The PDK used here is IHP SG13G2 with a modified .lib file: the timing, capacitance and power values were changed, while the .lef, .gds and wire RC files are unchanged. All results below are for the modified .lib, and differ from what the original PDK gives.

### config.mk
export PLATFORM = ihp-sg13g2
export DESIGN_NAME = rx_buffer
export DESIGN_NICKNAME = d
export VERILOG_FILES = /design/src/rtl/rx_pkg.sv /design/src/rtl/rx_buffer_ram.sv /design/src/rtl/rx_buffer.sv
export SDC_FILE = /design/constraint.sdc
export NUM_CORES = 1
export LEC_CHECK = 0
export BUFFER_PORTS_ARGS = -buffer_cell sg13g2_buf_2
export CAP_MARGIN = 5
export CELL_PAD_IN_SITES_DETAIL_PLACEMENT = 0
export CELL_PAD_IN_SITES_GLOBAL_PLACEMENT = 1
export CORE_UTILIZATION = 30
export DETAILED_ROUTE_END_ITERATION = 16
export LIB_FILES = /design/modified/sg13g2_stdcell_typ_1p20V_25C.lib
export PLACE_DENSITY_LB_ADDON = 0.1
export SLEW_MARGIN = 0
export SYNTH_ARGS = -nofsm -noshare
export SYNTH_HDL_FRONTEND = slang
export SYNTH_SLANG_ARGS = --single-unit
export TNS_END_PERCENT = 1
### constraint.sdc
create_clock -name clk -period 0.8 [get_ports clk]
set_input_delay 0.16 -clock clk [delete_from_list [all_inputs] [get_ports clk]]
set_output_delay 0.16 -clock clk [all_outputs]
set_load 0.005 [all_outputs]
### src/rtl/rx_pkg.sv
// Shared widths and types for the RX sample buffer.
// RX_BUFFER_DROP_CNT_EN selects the dropped-sample counter in rx_buffer.
package rx_pkg;

    localparam int SAMPLE_W   = 64;
    localparam int WORD_W     = 32;
    localparam int DROP_CNT_W = 16;

    typedef logic [SAMPLE_W-1:0]   sample_t;
    typedef logic [WORD_W-1:0]     word_t;
    typedef logic [DROP_CNT_W-1:0] drop_cnt_t;

    // Each sample is served low word first, then high word.
    function automatic word_t sel_word(input sample_t s, input logic hi);
        return hi ? s[SAMPLE_W-1:WORD_W] : s[WORD_W-1:0];
    endfunction

endpackage

### src/rtl/rx_buffer_ram.sv
// Simple dual-port sample storage with a registered read port.
// Storage is never reset; only the read register is, so nothing stale leaks out.
module rx_buffer_ram
    import rx_pkg::*;
#(
    parameter int ADDR_W = 4
) (
    input  logic              clk,
    input  logic              rst_n,
    input  logic              we,
    input  logic [ADDR_W-1:0] wr_addr,
    input  sample_t           wr_data,
    input  logic              rd_en,
    input  logic [ADDR_W-1:0] rd_addr,
    output sample_t           rd_data
);

    sample_t mem [2**ADDR_W];

    always_ff @(posedge clk) begin
        if (we) begin
            mem[wr_addr] <= wr_data;
        end
    end

    always_ff @(posedge clk or negedge rst_n) begin
        if (!rst_n) begin
            rd_data <= '0;
        end else if (rd_en) begin
            rd_data <= mem[rd_addr];
        end
    end

endmodule

### src/rtl/rx_buffer.sv
// RX sample FIFO: 64-bit {I,Q} samples in, 32-bit words out on read strobes.
// Define RX_BUFFER_DROP_CNT_EN to add the saturating drop_cnt_o counter.
module rx_buffer
    import rx_pkg::*;
#(
    parameter int ADDR_W = 4
) (
    input  logic              clk,
    input  logic              rst_n,
    input  sample_t           axis_tdata_i,
    input  logic              axis_tvalid_i,
    output logic              axis_tready_o,
    input  logic              rd_i,
    output word_t             rd_data_o,
    output logic              rd_valid_o,
    input  logic              clr_i,
    output logic [ADDR_W+1:0] words_o,
    output logic              empty_o,
    output logic              full_o,
    output logic              overflow_o,
`ifdef RX_BUFFER_DROP_CNT_EN
    output drop_cnt_t         drop_cnt_o,
`endif
    output logic              underflow_o
);

    localparam int DEPTH = 2**ADDR_W;
    localparam int CNT_W = ADDR_W + 1;

    logic [ADDR_W-1:0] wr_ptr;
    logic [ADDR_W-1:0] rd_ptr;
    logic [CNT_W-1:0]  count;
    logic              half;
    logic              sel_hi;
    sample_t           ram_q;

    logic push;
    logic drop;
    logic rd_ok;
    logic pop;

    // Status comes only from the registered count, so a pop frees a slot next cycle.
    assign full_o        = (count == CNT_W'(DEPTH));
    assign empty_o       = (count == '0);
    assign axis_tready_o = !full_o;
    assign words_o       = {count, 1'b0} - {{CNT_W{1'b0}}, half};

    assign push  = axis_tvalid_i && !full_o && !clr_i;
    assign drop  = axis_tvalid_i && full_o && !clr_i;
    assign rd_ok = rd_i && !empty_o && !clr_i;
    assign pop   = rd_ok && half;

    rx_buffer_ram #(
        .ADDR_W (ADDR_W)
    ) u_ram (
        .clk     (clk),
        .rst_n   (rst_n),
        .we      (push),
        .wr_addr (wr_ptr),
        .wr_data (axis_tdata_i),
        .rd_en   (rd_ok),
        .rd_addr (rd_ptr),
        .rd_data (ram_q)
    );

    // RAM output and sel_hi only move on a real read, so rd_data_o holds otherwise.
    assign rd_data_o = sel_word(ram_q, sel_hi);

    always_ff @(posedge clk or negedge rst_n) begin
        if (!rst_n) begin
            wr_ptr      <= '0;
            rd_ptr      <= '0;
            count       <= '0;
            half        <= 1'b0;
            sel_hi      <= 1'b0;
            rd_valid_o  <= 1'b0;
            overflow_o  <= 1'b0;
            underflow_o <= 1'b0;
        end else if (clr_i) begin
            wr_ptr      <= '0;
            rd_ptr      <= '0;
            count       <= '0;
            half        <= 1'b0;
            rd_valid_o  <= 1'b0;
            overflow_o  <= 1'b0;
            underflow_o <= 1'b0;
        end else begin
            rd_valid_o <= rd_ok;
            if (push) begin
                wr_ptr <= wr_ptr + 1'b1;
            end
            if (rd_ok) begin
                sel_hi <= half;
                half   <= !half;
            end
            if (pop) begin
                rd_ptr <= rd_ptr + 1'b1;
            end
            case ({push, pop})
                2'b10:   count <= count + 1'b1;
                2'b01:   count <= count - 1'b1;
                default: count <= count;
            endcase
            if (drop) begin
                overflow_o <= 1'b1;
            end
            if (rd_i && empty_o) begin
                underflow_o <= 1'b1;
            end
        end
    end

`ifdef RX_BUFFER_DROP_CNT_EN
    always_ff @(posedge clk or negedge rst_n) begin
        if (!rst_n) begin
            drop_cnt_o <= '0;
        end else if (clr_i) begin
            drop_cnt_o <= '0;
        end else if (drop && (drop_cnt_o != {DROP_CNT_W{1'b1}})) begin
            drop_cnt_o <= drop_cnt_o + 1'b1;
        end
    end
`endif

endmodule
### ihp-sg13g2_excerpts/config.mk
# Excerpt of ihp-sg13g2/config.mk
# A value set with ?= is a default, which the design's own settings replace.
export DONT_USE_CELLS += \
sg13g2_lgcp_1 \
sg13g2_sighold \
sg13g2_slgcp_1 \
sg13g2_dfrbp_2
export MIN_ROUTING_LAYER    ?= Metal2
export MAX_ROUTING_LAYER    ?= Metal5
### ihp-sg13g2_excerpts/tech.lef
# Excerpt of ihp-sg13g2/lef/sg13g2_tech.lef
LAYER Metal2
  TYPE ROUTING ;
  DIRECTION VERTICAL ;
  PITCH 0.48 ;
  WIDTH 0.20 ;
END Metal2
LAYER Metal3
  TYPE ROUTING ;
  DIRECTION HORIZONTAL ;
  PITCH 0.42 ;
  WIDTH 0.20 ;
END Metal3
LAYER Metal4
  TYPE ROUTING ;
  DIRECTION VERTICAL ;
  PITCH 0.48 ;
  WIDTH 0.20 ;
END Metal4
LAYER Metal5
  TYPE ROUTING ;
  DIRECTION HORIZONTAL ;
  PITCH 0.42 ;
  WIDTH 0.20 ;
END Metal5
# Excerpt of ihp-sg13g2/lef/sg13g2_stdcell.lef
SITE CoreSite
  CLASS CORE ;
  SIZE 0.48 BY 3.78 ;
END CoreSite
### ihp-sg13g2_excerpts/setRC.tcl
# Excerpt of ihp-sg13g2/setRC.tcl
# kohm/um and pF/um, for estimates until the routed wires are extracted.
set_layer_rc -layer Metal2 -resistance 2.53519E-03 -capacitance 1.69121E-04
set_layer_rc -layer Metal3 -resistance 1.54329E-03 -capacitance 1.82832E-04
set_layer_rc -layer Metal4 -resistance 6.31424E-04 -capacitance 1.66454E-04
set_layer_rc -layer Metal5 -resistance 6.84051E-04 -capacitance 8.57431E-05
set_wire_rc -signal -resistance 2.07259E-03 -capacitance 1.73072E-04
set_wire_rc -clock -resistance 2.48603E-03 -capacitance 1.44812E-04
### ihp-sg13g2_excerpts/modified/cells.lib
/* modified .lib: these are not the original PDK's values */
/* An excerpt, not the whole library; the values are the modified ones that the flow read. Cells:
   for some kinds of gate, the type with the most instances after synthesis. It also covers part of
   the worst setup path after layout. Some of that path's arcs have their delay table, with only the
   index points near the path's slews and loads. Of an arc's conditions, only those that set its
   delay on the path are kept. The other tables are samples, cut to their first index points. Other
   cells, attributes and tables are omitted. */
/* /design/modified/sg13g2_stdcell_typ_1p20V_25C.lib (modified) */
library (sg13g2_stdcell_typ_1p20V_25C) {
  delay_model : table_lookup;
  capacitive_load_unit (1,pf);
  leakage_power_unit : "1pW";
  time_unit : "1ns";
  voltage_unit : "1V";
  input_threshold_pct_fall : 50;
  input_threshold_pct_rise : 50;
  nom_voltage : 1.2;
  output_threshold_pct_fall : 50;
  output_threshold_pct_rise : 50;
  slew_lower_threshold_pct_fall : 20;
  slew_lower_threshold_pct_rise : 20;
  slew_upper_threshold_pct_fall : 80;
  slew_upper_threshold_pct_rise : 80;
  power_lut_template (POWER_7x7ds1) {
    variable_1 : input_transition_time;
    variable_2 : total_output_net_capacitance;
  }
  lu_table_template (TIMING_DELAY_7x7ds1) {
    variable_1 : input_net_transition;
    variable_2 : total_output_net_capacitance;
  }
  power_lut_template (passive_POWER_7x1ds1) {
    variable_1 : input_transition_time;
  }
  cell (sg13g2_a21oi_1) {
    area : 9.072;
    cell_leakage_power : 81.2787;
    pin (Y) {
      direction : "output";
      function : "!((A1*A2)+B1)";
      max_capacitance : 0.3;
      timing () {
        related_pin : "A1";
        timing_sense : negative_unate;
        timing_type : combinational;
        cell_rise (TIMING_DELAY_7x7ds1) {
          index_1 ("0.0186, 0.0966");
          index_2 ("0.001, 0.0234");
          values ( \
            "0.0379973, 0.144749", \
            "0.0588447, 0.171041" \
          );
        }
      }
    }
    pin (A1) {
      direction : "input";
      capacitance : 0.00271253;
      rise_capacitance : 0.00268733;
      fall_capacitance : 0.00273773;
    }
    pin (A2) {
      direction : "input";
      capacitance : 0.00274454;
      rise_capacitance : 0.00278624;
      fall_capacitance : 0.00270284;
    }
    pin (B1) {
      direction : "input";
      capacitance : 0.00259046;
      rise_capacitance : 0.00265392;
      fall_capacitance : 0.00252701;
    }
  }
  cell (sg13g2_and2_1) {
    area : 9.072;
    cell_leakage_power : 147.243;
    pin (X) {
      direction : "output";
      function : "(A*B)";
      max_capacitance : 0.3;
      timing () {
        related_pin : "A";
        timing_sense : positive_unate;
        timing_type : combinational;
        cell_rise (TIMING_DELAY_7x7ds1) {
          index_1 ("0.0186, 0.0966, 0.174");
          index_2 ("0.001, 0.0234");
          values ( \
            "0.0404415, 0.0824", \
            "0.0600772, 0.102629", \
            "0.0729627, 0.116019" \
          );
        }
      }
    }
    pin (A) {
      direction : "input";
      capacitance : 0.00213575;
      rise_capacitance : 0.00213727;
      fall_capacitance : 0.00213422;
    }
    pin (B) {
      direction : "input";
      capacitance : 0.00213034;
      rise_capacitance : 0.00217518;
      fall_capacitance : 0.0020855;
    }
  }
  cell (sg13g2_buf_1) {
    area : 7.2576;
    cell_leakage_power : 132.38;
    pin (X) {
      direction : "output";
      function : "A";
      max_capacitance : 0.3;
      internal_power () {
        related_pin : "A";
        rise_power (POWER_7x7ds1) {
          index_1 ("0.0186, 0.0966");
          index_2 ("0.001, 0.0234");
          values ( \
            "0.00445725, 0.00477705", \
            "0.00424558, 0.00450771" \
          );
        }
      }
    }
    pin (A) {
      direction : "input";
      capacitance : 0.00183335;
      rise_capacitance : 0.00185711;
      fall_capacitance : 0.00180958;
    }
  }
  cell (sg13g2_buf_16) {
    area : 45.36;
    pin (X) {
      direction : "output";
      function : "A";
      max_capacitance : 4.8;
      timing () {
        related_pin : "A";
        timing_sense : positive_unate;
        timing_type : combinational;
        cell_rise (TIMING_DELAY_7x7ds1) {
          index_1 ("0.0186, 0.0966, 0.174");
          index_2 ("0.001, 0.3744");
          values ( \
            "0.0324624, 0.0753664", \
            "0.0542938, 0.0978901", \
            "0.0684551, 0.113221" \
          );
        }
      }
    }
    pin (A) {
      direction : "input";
      capacitance : 0.0138104;
      rise_capacitance : 0.014042;
      fall_capacitance : 0.0135788;
    }
  }
  cell (sg13g2_buf_8) {
    area : 23.5872;
    pin (X) {
      direction : "output";
      function : "A";
      max_capacitance : 2.4;
      timing () {
        related_pin : "A";
        timing_sense : positive_unate;
        timing_type : combinational;
        cell_rise (TIMING_DELAY_7x7ds1) {
          index_1 ("0.0186, 0.0966, 0.174");
          index_2 ("0.001, 0.1872, 0.312");
          values ( \
            "0.0324048, 0.0746524, 0.100095", \
            "0.0543335, 0.0972631, 0.12262", \
            "0.0686001, 0.112668, 0.13797" \
          );
        }
      }
    }
    pin (A) {
      direction : "input";
      capacitance : 0.00693828;
      rise_capacitance : 0.00705417;
      fall_capacitance : 0.0068224;
    }
  }
  cell (sg13g2_dfrbpq_1) {
    area : 48.9888;
    cell_leakage_power : 403.308;
    pin (Q) {
      direction : "output";
      function : "IQ";
      max_capacitance : 0.3;
    }
    pin (CLK) {
      direction : "input";
      capacitance : 0.00252041;
      rise_capacitance : 0.00270211;
      fall_capacitance : 0.00230842;
      internal_power () {
        rise_power (passive_POWER_7x1ds1) {
          index_1 ("0.0186, 0.0966, 0.174");
          values ( \
            "0.00729089, 0.00703593, 0.00705335" \
          );
        }
      }
    }
    pin (D) {
      direction : "input";
      capacitance : 0.00129185;
      rise_capacitance : 0.00128267;
      fall_capacitance : 0.00130105;
    }
    pin (RESET_B) {
      direction : "input";
      capacitance : 0.00462886;
      rise_capacitance : 0.0046379;
      fall_capacitance : 0.00462133;
    }
    ff (IQ,IQN) {
      clear : "RESET_B'";
      clocked_on : "CLK";
      next_state : "D";
    }
  }
  cell (sg13g2_dfrbpq_2) {
    area : 50.8032;
    pin (Q) {
      direction : "output";
      function : "IQ";
      max_capacitance : 0.6;
      timing () {
        related_pin : "CLK";
        timing_sense : non_unate;
        timing_type : rising_edge;
        cell_rise (TIMING_DELAY_7x7ds1) {
          index_1 ("0.0186, 0.0966");
          index_2 ("0.001, 0.0468, 0.078");
          values ( \
            "0.0971378, 0.138762, 0.164026", \
            "0.118916, 0.160535, 0.18578" \
          );
        }
      }
    }
    pin (CLK) {
      direction : "input";
      capacitance : 0.00252894;
      rise_capacitance : 0.00271095;
      fall_capacitance : 0.0023166;
    }
    pin (D) {
      direction : "input";
      capacitance : 0.00129518;
      rise_capacitance : 0.00128613;
      fall_capacitance : 0.00130425;
    }
    pin (RESET_B) {
      direction : "input";
      capacitance : 0.00466896;
      rise_capacitance : 0.00467838;
      fall_capacitance : 0.0046611;
    }
    ff (IQ,IQN) {
      clear : "RESET_B'";
      clocked_on : "CLK";
      next_state : "D";
    }
  }
  cell (sg13g2_inv_1) {
    area : 5.4432;
    cell_leakage_power : 45.9923;
    pin (Y) {
      direction : "output";
      function : "!(A)";
      max_capacitance : 0.3;
      timing () {
        related_pin : "A";
        timing_sense : negative_unate;
        timing_type : combinational;
        cell_rise (TIMING_DELAY_7x7ds1) {
          index_1 ("0.0186, 0.0966, 0.174");
          index_2 ("0.001, 0.0234, 0.039");
          values ( \
            "0.0199478, 0.08235, 0.124293", \
            "0.0386384, 0.123558, 0.167172", \
            "0.0479755, 0.156199, 0.2049" \
          );
        }
      }
    }
    pin (A) {
      direction : "input";
      capacitance : 0.00318287;
      rise_capacitance : 0.00324031;
      fall_capacitance : 0.00312544;
    }
  }
  cell (sg13g2_mux2_1) {
    area : 18.144;
    cell_leakage_power : 172.437;
    pin (X) {
      direction : "output";
      function : "(!S*A0)+(S*A1)";
      max_capacitance : 0.3;
      timing () {
        related_pin : "A1";
        timing_sense : positive_unate;
        timing_type : combinational;
        cell_fall (TIMING_DELAY_7x7ds1) {
          index_1 ("0.0186, 0.0966");
          index_2 ("0.001, 0.0234");
          values ( \
            "0.0872942, 0.154591", \
            "0.115808, 0.183993" \
          );
        }
      }
      internal_power () {
        related_pin : "S";
        rise_power (POWER_7x7ds1) {
          index_1 ("0.0186, 0.0966");
          index_2 ("0.001, 0.0234, 0.039");
          values ( \
            "0.0087137, 0.00907908, 0.00910548", \
            "0.00862601, 0.00897286, 0.00902892" \
          );
        }
      }
    }
    pin (A0) {
      direction : "input";
      capacitance : 0.00239127;
      rise_capacitance : 0.00242779;
      fall_capacitance : 0.00235475;
    }
    pin (A1) {
      direction : "input";
      capacitance : 0.00248076;
      rise_capacitance : 0.00251713;
      fall_capacitance : 0.0024444;
    }
    pin (S) {
      direction : "input";
      capacitance : 0.00434327;
      rise_capacitance : 0.00438307;
      fall_capacitance : 0.00430347;
    }
  }
  cell (sg13g2_mux4_1) {
    area : 38.1024;
    pin (X) {
      direction : "output";
      function : "(A0*(!S0*!S1))+(A1*(S0*!S1))+(A2*(!S0*S1))+(A3*(S0*S1))";
      max_capacitance : 0.3;
      timing () {
        related_pin : "A3";
        timing_sense : positive_unate;
        timing_type : combinational;
        cell_fall (TIMING_DELAY_7x7ds1) {
          index_1 ("0.0186, 0.0966");
          index_2 ("0.001, 0.0234");
          values ( \
            "0.154481, 0.227332", \
            "0.182005, 0.254729" \
          );
        }
      }
      timing () {
        related_pin : "S0";
        timing_sense : negative_unate;
        timing_type : combinational;
        when : "(A2 * !A3 * S1)";
        cell_fall (TIMING_DELAY_7x7ds1) {
          index_1 ("0.0186, 0.0966");
          index_2 ("0.001, 0.0234");
          values ( \
            "0.175352, 0.248201", \
            "0.210985, 0.283708" \
          );
        }
      }
    }
    pin (A0) {
      direction : "input";
      capacitance : 0.00239286;
      rise_capacitance : 0.00243026;
      fall_capacitance : 0.00235547;
    }
    pin (A1) {
      direction : "input";
      capacitance : 0.00237338;
      rise_capacitance : 0.00240847;
      fall_capacitance : 0.00233829;
    }
    pin (A2) {
      direction : "input";
      capacitance : 0.0023917;
      rise_capacitance : 0.00242761;
      fall_capacitance : 0.0023558;
    }
    pin (A3) {
      direction : "input";
      capacitance : 0.00244482;
      rise_capacitance : 0.00247972;
      fall_capacitance : 0.00240991;
    }
    pin (S0) {
      direction : "input";
      capacitance : 0.00709395;
      rise_capacitance : 0.00845437;
      fall_capacitance : 0.00573353;
    }
    pin (S1) {
      direction : "input";
      capacitance : 0.00431552;
      rise_capacitance : 0.00436304;
      fall_capacitance : 0.00426801;
    }
  }
  cell (sg13g2_nand3_1) {
    area : 9.072;
    cell_leakage_power : 114.212;
    pin (Y) {
      direction : "output";
      function : "!(A*B*C)";
      max_capacitance : 0.3;
      timing () {
        related_pin : "A";
        timing_sense : negative_unate;
        timing_type : combinational;
        cell_rise (TIMING_DELAY_7x7ds1) {
          index_1 ("0.0186, 0.0966, 0.174");
          index_2 ("0.001, 0.0234");
          values ( \
            "0.0161397, 0.0563139", \
            "0.0310553, 0.0833918", \
            "0.0384568, 0.104909" \
          );
        }
      }
    }
    pin (A) {
      direction : "input";
      capacitance : 0.00224622;
      rise_capacitance : 0.00227428;
      fall_capacitance : 0.00221816;
    }
    pin (B) {
      direction : "input";
      capacitance : 0.0023474;
      rise_capacitance : 0.00242963;
      fall_capacitance : 0.00226517;
    }
    pin (C) {
      direction : "input";
      capacitance : 0.00232375;
      rise_capacitance : 0.0024182;
      fall_capacitance : 0.00222931;
    }
  }
  cell (sg13g2_nor2_1) {
    area : 7.2576;
    cell_leakage_power : 103.654;
    pin (Y) {
      direction : "output";
      function : "!(A+B)";
      max_capacitance : 0.3;
      timing () {
        related_pin : "A";
        timing_sense : negative_unate;
        timing_type : combinational;
        cell_rise (TIMING_DELAY_7x7ds1) {
          index_1 ("0.0186, 0.0966");
          index_2 ("0.001, 0.0234, 0.039");
          values ( \
            "0.0318804, 0.131417, 0.199649", \
            "0.0498641, 0.15507, 0.223532" \
          );
        }
      }
    }
    pin (A) {
      direction : "input";
      capacitance : 0.00246295;
      rise_capacitance : 0.00243987;
      fall_capacitance : 0.00248604;
    }
    pin (B) {
      direction : "input";
      capacitance : 0.00236444;
      rise_capacitance : 0.00242414;
      fall_capacitance : 0.00230473;
    }
  }
  cell (sg13g2_o21ai_1) {
    area : 9.072;
    cell_leakage_power : 150.702;
    pin (Y) {
      direction : "output";
      function : "!((A1+A2)*B1)";
      max_capacitance : 0.3;
      timing () {
        related_pin : "A1";
        timing_sense : negative_unate;
        timing_type : combinational;
        cell_rise (TIMING_DELAY_7x7ds1) {
          index_1 ("0.0186, 0.0966, 0.174");
          index_2 ("0.001, 0.0234, 0.039");
          values ( \
            "0.0347576, 0.116286, 0.172112", \
            "0.0495811, 0.133137, 0.189109", \
            "0.0592197, 0.147558, 0.203735" \
          );
        }
      }
    }
    pin (A1) {
      direction : "input";
      capacitance : 0.00273096;
      rise_capacitance : 0.00280599;
      fall_capacitance : 0.00265593;
    }
    pin (A2) {
      direction : "input";
      capacitance : 0.00270589;
      rise_capacitance : 0.00285731;
      fall_capacitance : 0.00255446;
    }
    pin (B1) {
      direction : "input";
      capacitance : 0.0025998;
      rise_capacitance : 0.00267269;
      fall_capacitance : 0.00252691;
    }
  }
  cell (sg13g2_or4_1) {
    area : 14.5152;
    cell_leakage_power : 99.2872;
    pin (X) {
      direction : "output";
      function : "(A+B+C+D)";
      max_capacitance : 0.3;
      timing () {
        related_pin : "A";
        timing_sense : positive_unate;
        timing_type : combinational;
        cell_rise (TIMING_DELAY_7x7ds1) {
          index_1 ("0.0186, 0.0966, 0.174");
          index_2 ("0.001, 0.0234");
          values ( \
            "0.0412055, 0.0836865", \
            "0.0674843, 0.109872", \
            "0.0856434, 0.128784" \
          );
        }
      }
    }
    pin (A) {
      direction : "input";
      capacitance : 0.00287251;
      rise_capacitance : 0.00288713;
      fall_capacitance : 0.00285789;
    }
    pin (B) {
      direction : "input";
      capacitance : 0.00277184;
      rise_capacitance : 0.0028108;
      fall_capacitance : 0.00273289;
    }
    pin (C) {
      direction : "input";
      capacitance : 0.00273547;
      rise_capacitance : 0.00279206;
      fall_capacitance : 0.0026789;
    }
    pin (D) {
      direction : "input";
      capacitance : 0.00264434;
      rise_capacitance : 0.00276009;
      fall_capacitance : 0.00252859;
    }
  }
  cell (sg13g2_tiehi) {
    area : 7.2576;
    cell_leakage_power : 63.292;
    pin (L_HI) {
      direction : "output";
      function : "1";
    }
  }
  cell (sg13g2_xnor2_1) {
    area : 14.5152;
    cell_leakage_power : 130.494;
    pin (Y) {
      direction : "output";
      function : "!(A^B)";
      max_capacitance : 0.3;
      timing () {
        related_pin : "A";
        timing_sense : non_unate;
        timing_type : combinational;
        cell_rise (TIMING_DELAY_7x7ds1) {
          index_1 ("0.0186, 0.0966, 0.174");
          index_2 ("0.001, 0.0234");
          values ( \
            "0.0538521, 0.184551", \
            "0.0811184, 0.216397", \
            "0.0980567, 0.243903" \
          );
        }
      }
    }
    pin (A) {
      direction : "input";
      capacitance : 0.00528448;
      rise_capacitance : 0.00531568;
      fall_capacitance : 0.00525328;
    }
    pin (B) {
      direction : "input";
      capacitance : 0.00478301;
      rise_capacitance : 0.00480303;
      fall_capacitance : 0.00476299;
    }
  }
}
The following results are with the modified .lib, not the original.
## Yosys cells after proc, flatten, opt, wreduce, memory -nomap -nowiden

Memories as Yosys holds them, arrays and structs flattened. A register that Yosys moved wholly into a read port is not among the register bits.
Index checks and enable logic that the tools add are counted.

| word-level totals | value |
|---|---|
| word-level logic and storage cells | 55 |
| input bits | 69 |
| output and inout bits | 44 |
| memories | 1 |
| bits in latches | 0 |
| memory bits (writable) | 1024 |
| flip-flop bits (word level) | 18 |
| bits in read-only memories | 0 |

| cells by class | value |
|---|---|
| add/sub/neg operators | 5 |
| reduce and logical (&&, ||, !) cells | 21 |
| eq/ne operators | 3 |
| multiplexer cells | 16 |
| multiply operators | 0 |
| divide/modulo/power cells | 0 |
| shift-type cells | 0 |
| order comparisons | 0 |
| bitwise operators | 1 |

Memory list:

| name | depth | bits a word | rd ports | clocked after Yosys merged registers in | wr ports | line | text |
|---|---|---|---|---|---|---|---|
| u_ram.mem | 16 | 64 | 1 | 1 | 1 | rx_buffer_ram.sv:18 | `sample_t mem [2**ADDR_W];` |

Operators with widths:

| operator | count |
|---|---|
| two-way mux 32 bit | 1 |
| two-way mux 4 bit | 4 |
| case mux 5 bit (2 select lines) | 1 |
| nonzero test 2 bit | 5 |
| two-way mux 1 bit | 9 |
| adder 4 x 1 -> 4 bit (second input constant) | 2 |
| logical AND 1 bit | 8 |
| subtractor 6 x 1 -> 6 bit | 1 |
| adder 5 x 1 -> 5 bit (second input constant) | 1 |
| equality test 5 bit (second input constant) | 1 |
| zero test 1 bit | 5 |
| zero test 5 bit | 1 |
| two-way mux 5 bit | 1 |
| subtractor 5 x 1 -> 5 bit (second input constant) | 1 |
| nonzero test 3 bit | 1 |
| equality test 2 x 1 -> 1 bit (second input constant) | 1 |
| equality test 2 bit (second input constant) | 1 |
| AND reduction 2 bit | 1 |
| NOT 1 bit | 1 |

## Logic depth before layout (Yosys ltp)

| depth | value |
|---|---|
| word-level depth | 8 |
| mapped depth | 11 |
| depth with buffers taken out | 6 |

## Hierarchy

Synthesis repeated with hierarchy kept, for this count alone.

| unflattened totals | value |
|---|---|
| cell total of the unflattened synthesis | 3879 |
| area total of the unflattened synthesis | 95095.5 um^2 |

Modules (own cells, without submodules):

| module | sequential area each (um^2) | instances | area an instance (um^2) | cells each |
|---|---|---|---|---|
| rx_buffer_ram | 53299.8 | 1 | 92524.6 | 3719 |
| rx_buffer | 881.8 | 1 | 2571.0 | 160 |

## Worst setup path after synthesis

OpenSTA, ideal clock, no wires.

| path | value |
|---|---|
| kind | reg2reg |
| start | register rd_ptr[2] |
| end | register u_ram.rd_data[22] (read register of u_ram.mem) |
| path slack | -56 ps |
| path buffers | 3 |
| arrival time | 786 ps |
| cell stages (with the launch flop) | 7 |
| required time | 730 ps |
| library setup time | 70 ps |
| period minus slack after synthesis | 856 ps |
| cell sequence | dfrbpq_1 > buf_4 > buf_4 > buf_2 > mux4_1 > mux4_1 > mux2_1 |

RTL lines:

| item | line | text |
|---|---|---|
| start: declaration | rx_buffer.sv:31 | `logic [ADDR_W-1:0] rd_ptr;` |
| start signal: assignment | rx_buffer.sv:97 | `rd_ptr <= rd_ptr + 1'b1;` |
| end: declaration | rx_buffer_ram.sv:15 | `output sample_t rd_data` |

## Use of the excerpt's cells after synthesis

Instances and area:

| cell | count | total area (um^2) |
|---|---|---|
| mux2_1 | 1121 | 20339.4 |
| dfrbpq_1 | 1106 | 54181.6 |
| mux4_1 | 320 | 12192.8 |
| buf_1 | 168 | 1219.3 |
| buf_8 | 77 | 1816.2 |
| buf_16 | 39 | 1769.0 |
| nor2_1 | 17 | 123.4 |
| xnor2_1 | 10 | 145.2 |
| nand3_1 | 10 | 90.7 |
| a21oi_1 | 9 | 81.6 |
| and2_1 | 4 | 36.3 |
| inv_1 | 4 | 21.8 |
| o21ai_1 | 3 | 27.2 |
| or4_1 | 1 | 14.5 |
| tiehi | 1 | 7.3 |
| types not in the excerpt (26) | 152 | 1672.8 |
| total | 3042 | 93739.0 |

## Slew, load and delay along the final worst setup path

Loads are pin plus wire capacitance. Wire resistance can move a delay away from a plain table lookup.

| launch | value |
|---|---|
| kind | reg2reg |
| launch clock arrival | 0.2162 ns |

Arc by arc:

| cell | timing arc | edge in and out | input wire delay (ns) | slew at the input (ns) | fanout | load (pF) | cell delay (ns) |
|---|---|---|---|---|---|---|---|
| dfrbpq_2 | CLK -> Q | rise -> rise | 0.0000 | 0.0133 | 3 | 0.0265 | 0.1184 |
| buf_8 | A -> X | rise -> rise | 0.0008 | 0.0378 | 3 | 0.0659 | 0.0507 |
| buf_16 | A -> X | rise -> rise | 0.0040 | 0.0274 | 5 | 0.0748 | 0.0421 |
| buf_16 | A -> X | rise -> rise | 0.0041 | 0.0197 | 5 | 0.0497 | 0.0378 |
| buf_16 | A -> X | rise -> rise | 0.0022 | 0.0151 | 4 | 0.0426 | 0.0361 |
| buf_16 | A -> X | rise -> rise | 0.0006 | 0.0138 | 3 | 0.0371 | 0.0352 |
| mux4_1 | S0 -> X | rise -> fall | 0.0002 | 0.0131 | 1 | 0.0073 | 0.1934 |
| mux4_1 | A3 -> X | fall -> fall | 0.0001 | 0.0450 | 1 | 0.0201 | 0.2254 |
| mux2_1 | A1 -> X | fall -> fall | 0.0007 | 0.0847 | 1 | 0.0047 | 0.1228 |

| at the end point | value |
|---|---|
| arrival time | 1.0906 ns |
| required time | 0.9550 ns |
| path slack | -0.1357 ns |

The following results are with the modified .lib, not the original.
==> results.yml <==
synth:
  ys_seq_area_share_pct: 57.80
  ys_types: 41
  syn-instance-count: 3042
  ys_warn_count: 1
  yosys.area.top_type_share_pct: 57.80
  synth.area.top_cells: "dfrbpq_1, mux2_1, mux4_1"
  syn_area_um2: 93740
  yosysTopAreaCell: "dfrbpq_1"
  synth_seq_cells: 1106
  synth.avg_cell_area_um2: 30.81
sta:
  worst_slew_pin_slew_ns: 0.1829
  finalCritPeriodShare_pct: 117.0
  finalHoldViolCount: 0
  fmax_mhz: 1069
  relSlewSlack_pct: 92.70
  drv_fanout: 1
  fin_skew_ns: 0.01251
  report.final.slew_viol_count: 0
  period_needed_ns: 0.9357
  timing.hold.ws_ns: 0.1166
  rsz0062_at_grt: "true"
  setup_ws_ns: -0.1357
  setup_viol: 997
die:
  placementRows: 147
  die_h_um: 594.0
  fp.dieArea_um2: 352800
  tapCellCount: 0
  die_w_um: 594.0
  initial_utilization_pct: 30.19
  coreArea_um2: 310500
  io_pins: 113
global_route:
  grt_pass1_wl_um: 293200
  grt_pass1_vias: 32416
  track_usage_pct: 7.592
  grt_max_degree: 17
  gr-total-overflow: 0
  grt_antenna_before_repair: 7
hold_path:
  min_to: "wr_ptr[2]$_DFFE_PN0P_"
  min_from: "clr_i"
  min_path_type: "in -> reg"
  whs_path_depth: 3
status:
  violations: "max-fanout violations, negative setup slack"
  status: "finished with violations"
critical_path:
  rr_worst_depth: 8
  crit_required_ns: 0.95
  r2r_slack_ns: -0.14
  r2r-start: "rd_ptr[2]$_DFFE_PN0P_"
  critPathLaunchType: "flop"
  end_kind: "flop"
  cp.arrival_ns: 1.09
  worstSetupPathType: "reg -> reg"
  cp_max_fo: 5
  r2r_end: "u_ram.rd_data[63]$_DFFE_PN0P_"
detailed_routing:
  route.detailed.vias_per_inst: 5.784
  drt_iter0_drc: 893
  drt-total-wl_um: 209100
  num_vias: 28169
  drtAntennaViolNets: 0
  dr.pass1.iters: 5
  drc: 0
  wl_per_cell_um: 42.94
finish:
  final_nets: 4926
  fin_cells: 4870
  area_growth_syn_to_layout_pct: 28.80
  drive_gt1_share_pct: 18.32
run:
  max_cap_viol_count: 0
cts:
  cts_buffers: 188
  clk_latency_ns: 0.23
  htreeDepth: 5
  cts.root.buffer_cell: "buf_16"
  cts_tree: "built"
  clock_sinks: 1106
  cts_buffer_depth: 4
  clk_pin_slew_worst_paths_ns: 0.01
power_and_ir_drop:
  irDropWorstVdd_mv: 21.65
  leakage_nw: 13810
  power_density_nw_per_um2: 981.0
placement:
  placedCellCount: 4575
  gp_congestion: 0.4635
  port_buffers: 112
  dpl.hpwl_um: 159100
## state kept, by name, indices dropped and copies added (netlist names)
| name | flops |
|---|---|
| rd_valid_o | 1 |
| overflow_o | 1 |
| wr_ptr | 4 |
| underflow_o | 1 |
| u_ram.rd_data | 64 |
| u_ram.mem | 1024 |
| half | 1 |
| rd_ptr | 4 |
| count | 5 |
| sel_hi | 1 |
## per-layer routing
layer | wire (um) | vias to the layer above | track usage (%)
Metal1 | - | 15181 | -
Metal2 | 106200 | 12933 | 16.82
Metal3 | 102100 | 53 | 13.69
Metal4 | 850 | 2 | 0.04407
Metal5 | 3 | - | 0
## worst max path at each step
stage                               endpoint  slack (ns)             startpoint  cells past startpoint
2_1_floorplan  u_ram.rd_data[47]$_DFFE_PN0P_       -0.03  rd_ptr[3]$_DFFE_PN0P_                      6
3_3_place_gp   u_ram.rd_data[13]$_DFFE_PN0P_       -0.43  rd_ptr[3]$_DFFE_PN0P_                      7
3_5_place_dp   u_ram.rd_data[13]$_DFFE_PN0P_       -0.41  rd_ptr[3]$_DFFE_PN0P_                      7
4_1_cts                        rd_data_o[22]       -0.22     sel_hi$_DFFE_PN0P_                      6
5_1_grt                              empty_o       -0.22   count[1]$_DFFE_PN0P_                      7
6_report       u_ram.rd_data[63]$_DFFE_PN0P_       -0.14  rd_ptr[2]$_DFFE_PN0P_                      8
## where the power goes
part           internal (mW)  switching [mW]  total [mW]
Clock                   28.3            16.6        44.9
Combinational           9.47            5.95        15.4
Sequential              55.2            2.93        58.1
## timing repair
item	4_1_cts	5_1_grt
gates resized for setup	623	351
hold buffers	45	3
pin swaps	19	6
endpoints found under the hold margin	137	14
setup buffers	25	21
endpoints found under the setup margin	1123	1127
## layout by cell type (no fill, tap or decap), types with 15 or more instances in the layout
cell type / n
buf_16: 308
buf_8: 217
buf_4: 75
mux2_2: 15
buf_1: 276
tiehi: 1024
mux4_1: 320
buf_2: 242
dfrbpq_1: 1099
mux2_1: 1106
nor2_1: 16
dlygate4sd3_1: 48
## worst max-delay path: stages (launching register included)
cell and delay [ns]:
dfrbpq_2 0.12, buf_8 0.05, buf_16 0.04, buf_16 0.04, buf_16 0.04, buf_16 0.04, mux4_1 0.19, mux4_1 0.23
mux2_1 0.12
## metrics by stage
step / worst slack [ns] / TNS, ns / power (mW) / util [%] / cell area, um2
finish: -0.1357 / -48.14 / 118.4 / 38.89 / 120700
global route: -0.2201 / -130.00 / 123.8 / 38.89 / 120700
CTS: -0.2194 / -100.35 / 119.5 / 37.81 / 117400
detailed placement: -0.4098 / -256.40 / 72.93 / 33.08 / 102700
global placement: -0.4315 / -270.59 / 73.00 / 33.08 / 102700
floorplan: -0.02774 / -5.050 / 66.52 / - / 101200
## layout make-up
cell class | instances | area (um2)
inverters | 7 | 54.43
diodes | 2 | 10.89
flip-flops and latches | 1106 | 54190
repair buffers | 967 | 16130
tie cells | 1024 | 7432
fillers | 18178 | 189700
clock buffers | 199 | 9027
multi-input cells | 1563 | 33870
clock inverters | 2 | 18.14
## synthesized netlist by cell type, drive strengths merged
master  instances
tiehi           1
and2            4
nand3          10
nor2           23
xor2            4
a21oi          10
xnor2          10
a221oi          4
or4             1
or2             1
a21o            3
nor3           11
o21ai           3
nand2b          8
nand2          12
mux4          320
and3            1
nor2b           3
nor4            5
buf           365
dfrbpq       1106
a22oi           3
nand4           3
inv             7
mux2         1121
nand3b          2
or3             1
## kinds of logic (layout without fill, tap and decap cells)
family                    after synthesis  count (layout)  synth area share, %
AOI/OAI and AO/OA                      23              23               0.2709
muxes                                1441            1441                34.71
and+or+nand+nor                        85              85               0.8865
other                                   1            1026             0.007742
DFF                                  1106            1106                57.80
buffers and inverters                 372            1175                6.113
xor gates and xnor gates               14              14               0.2168
(Power assumes the default switching activity.)
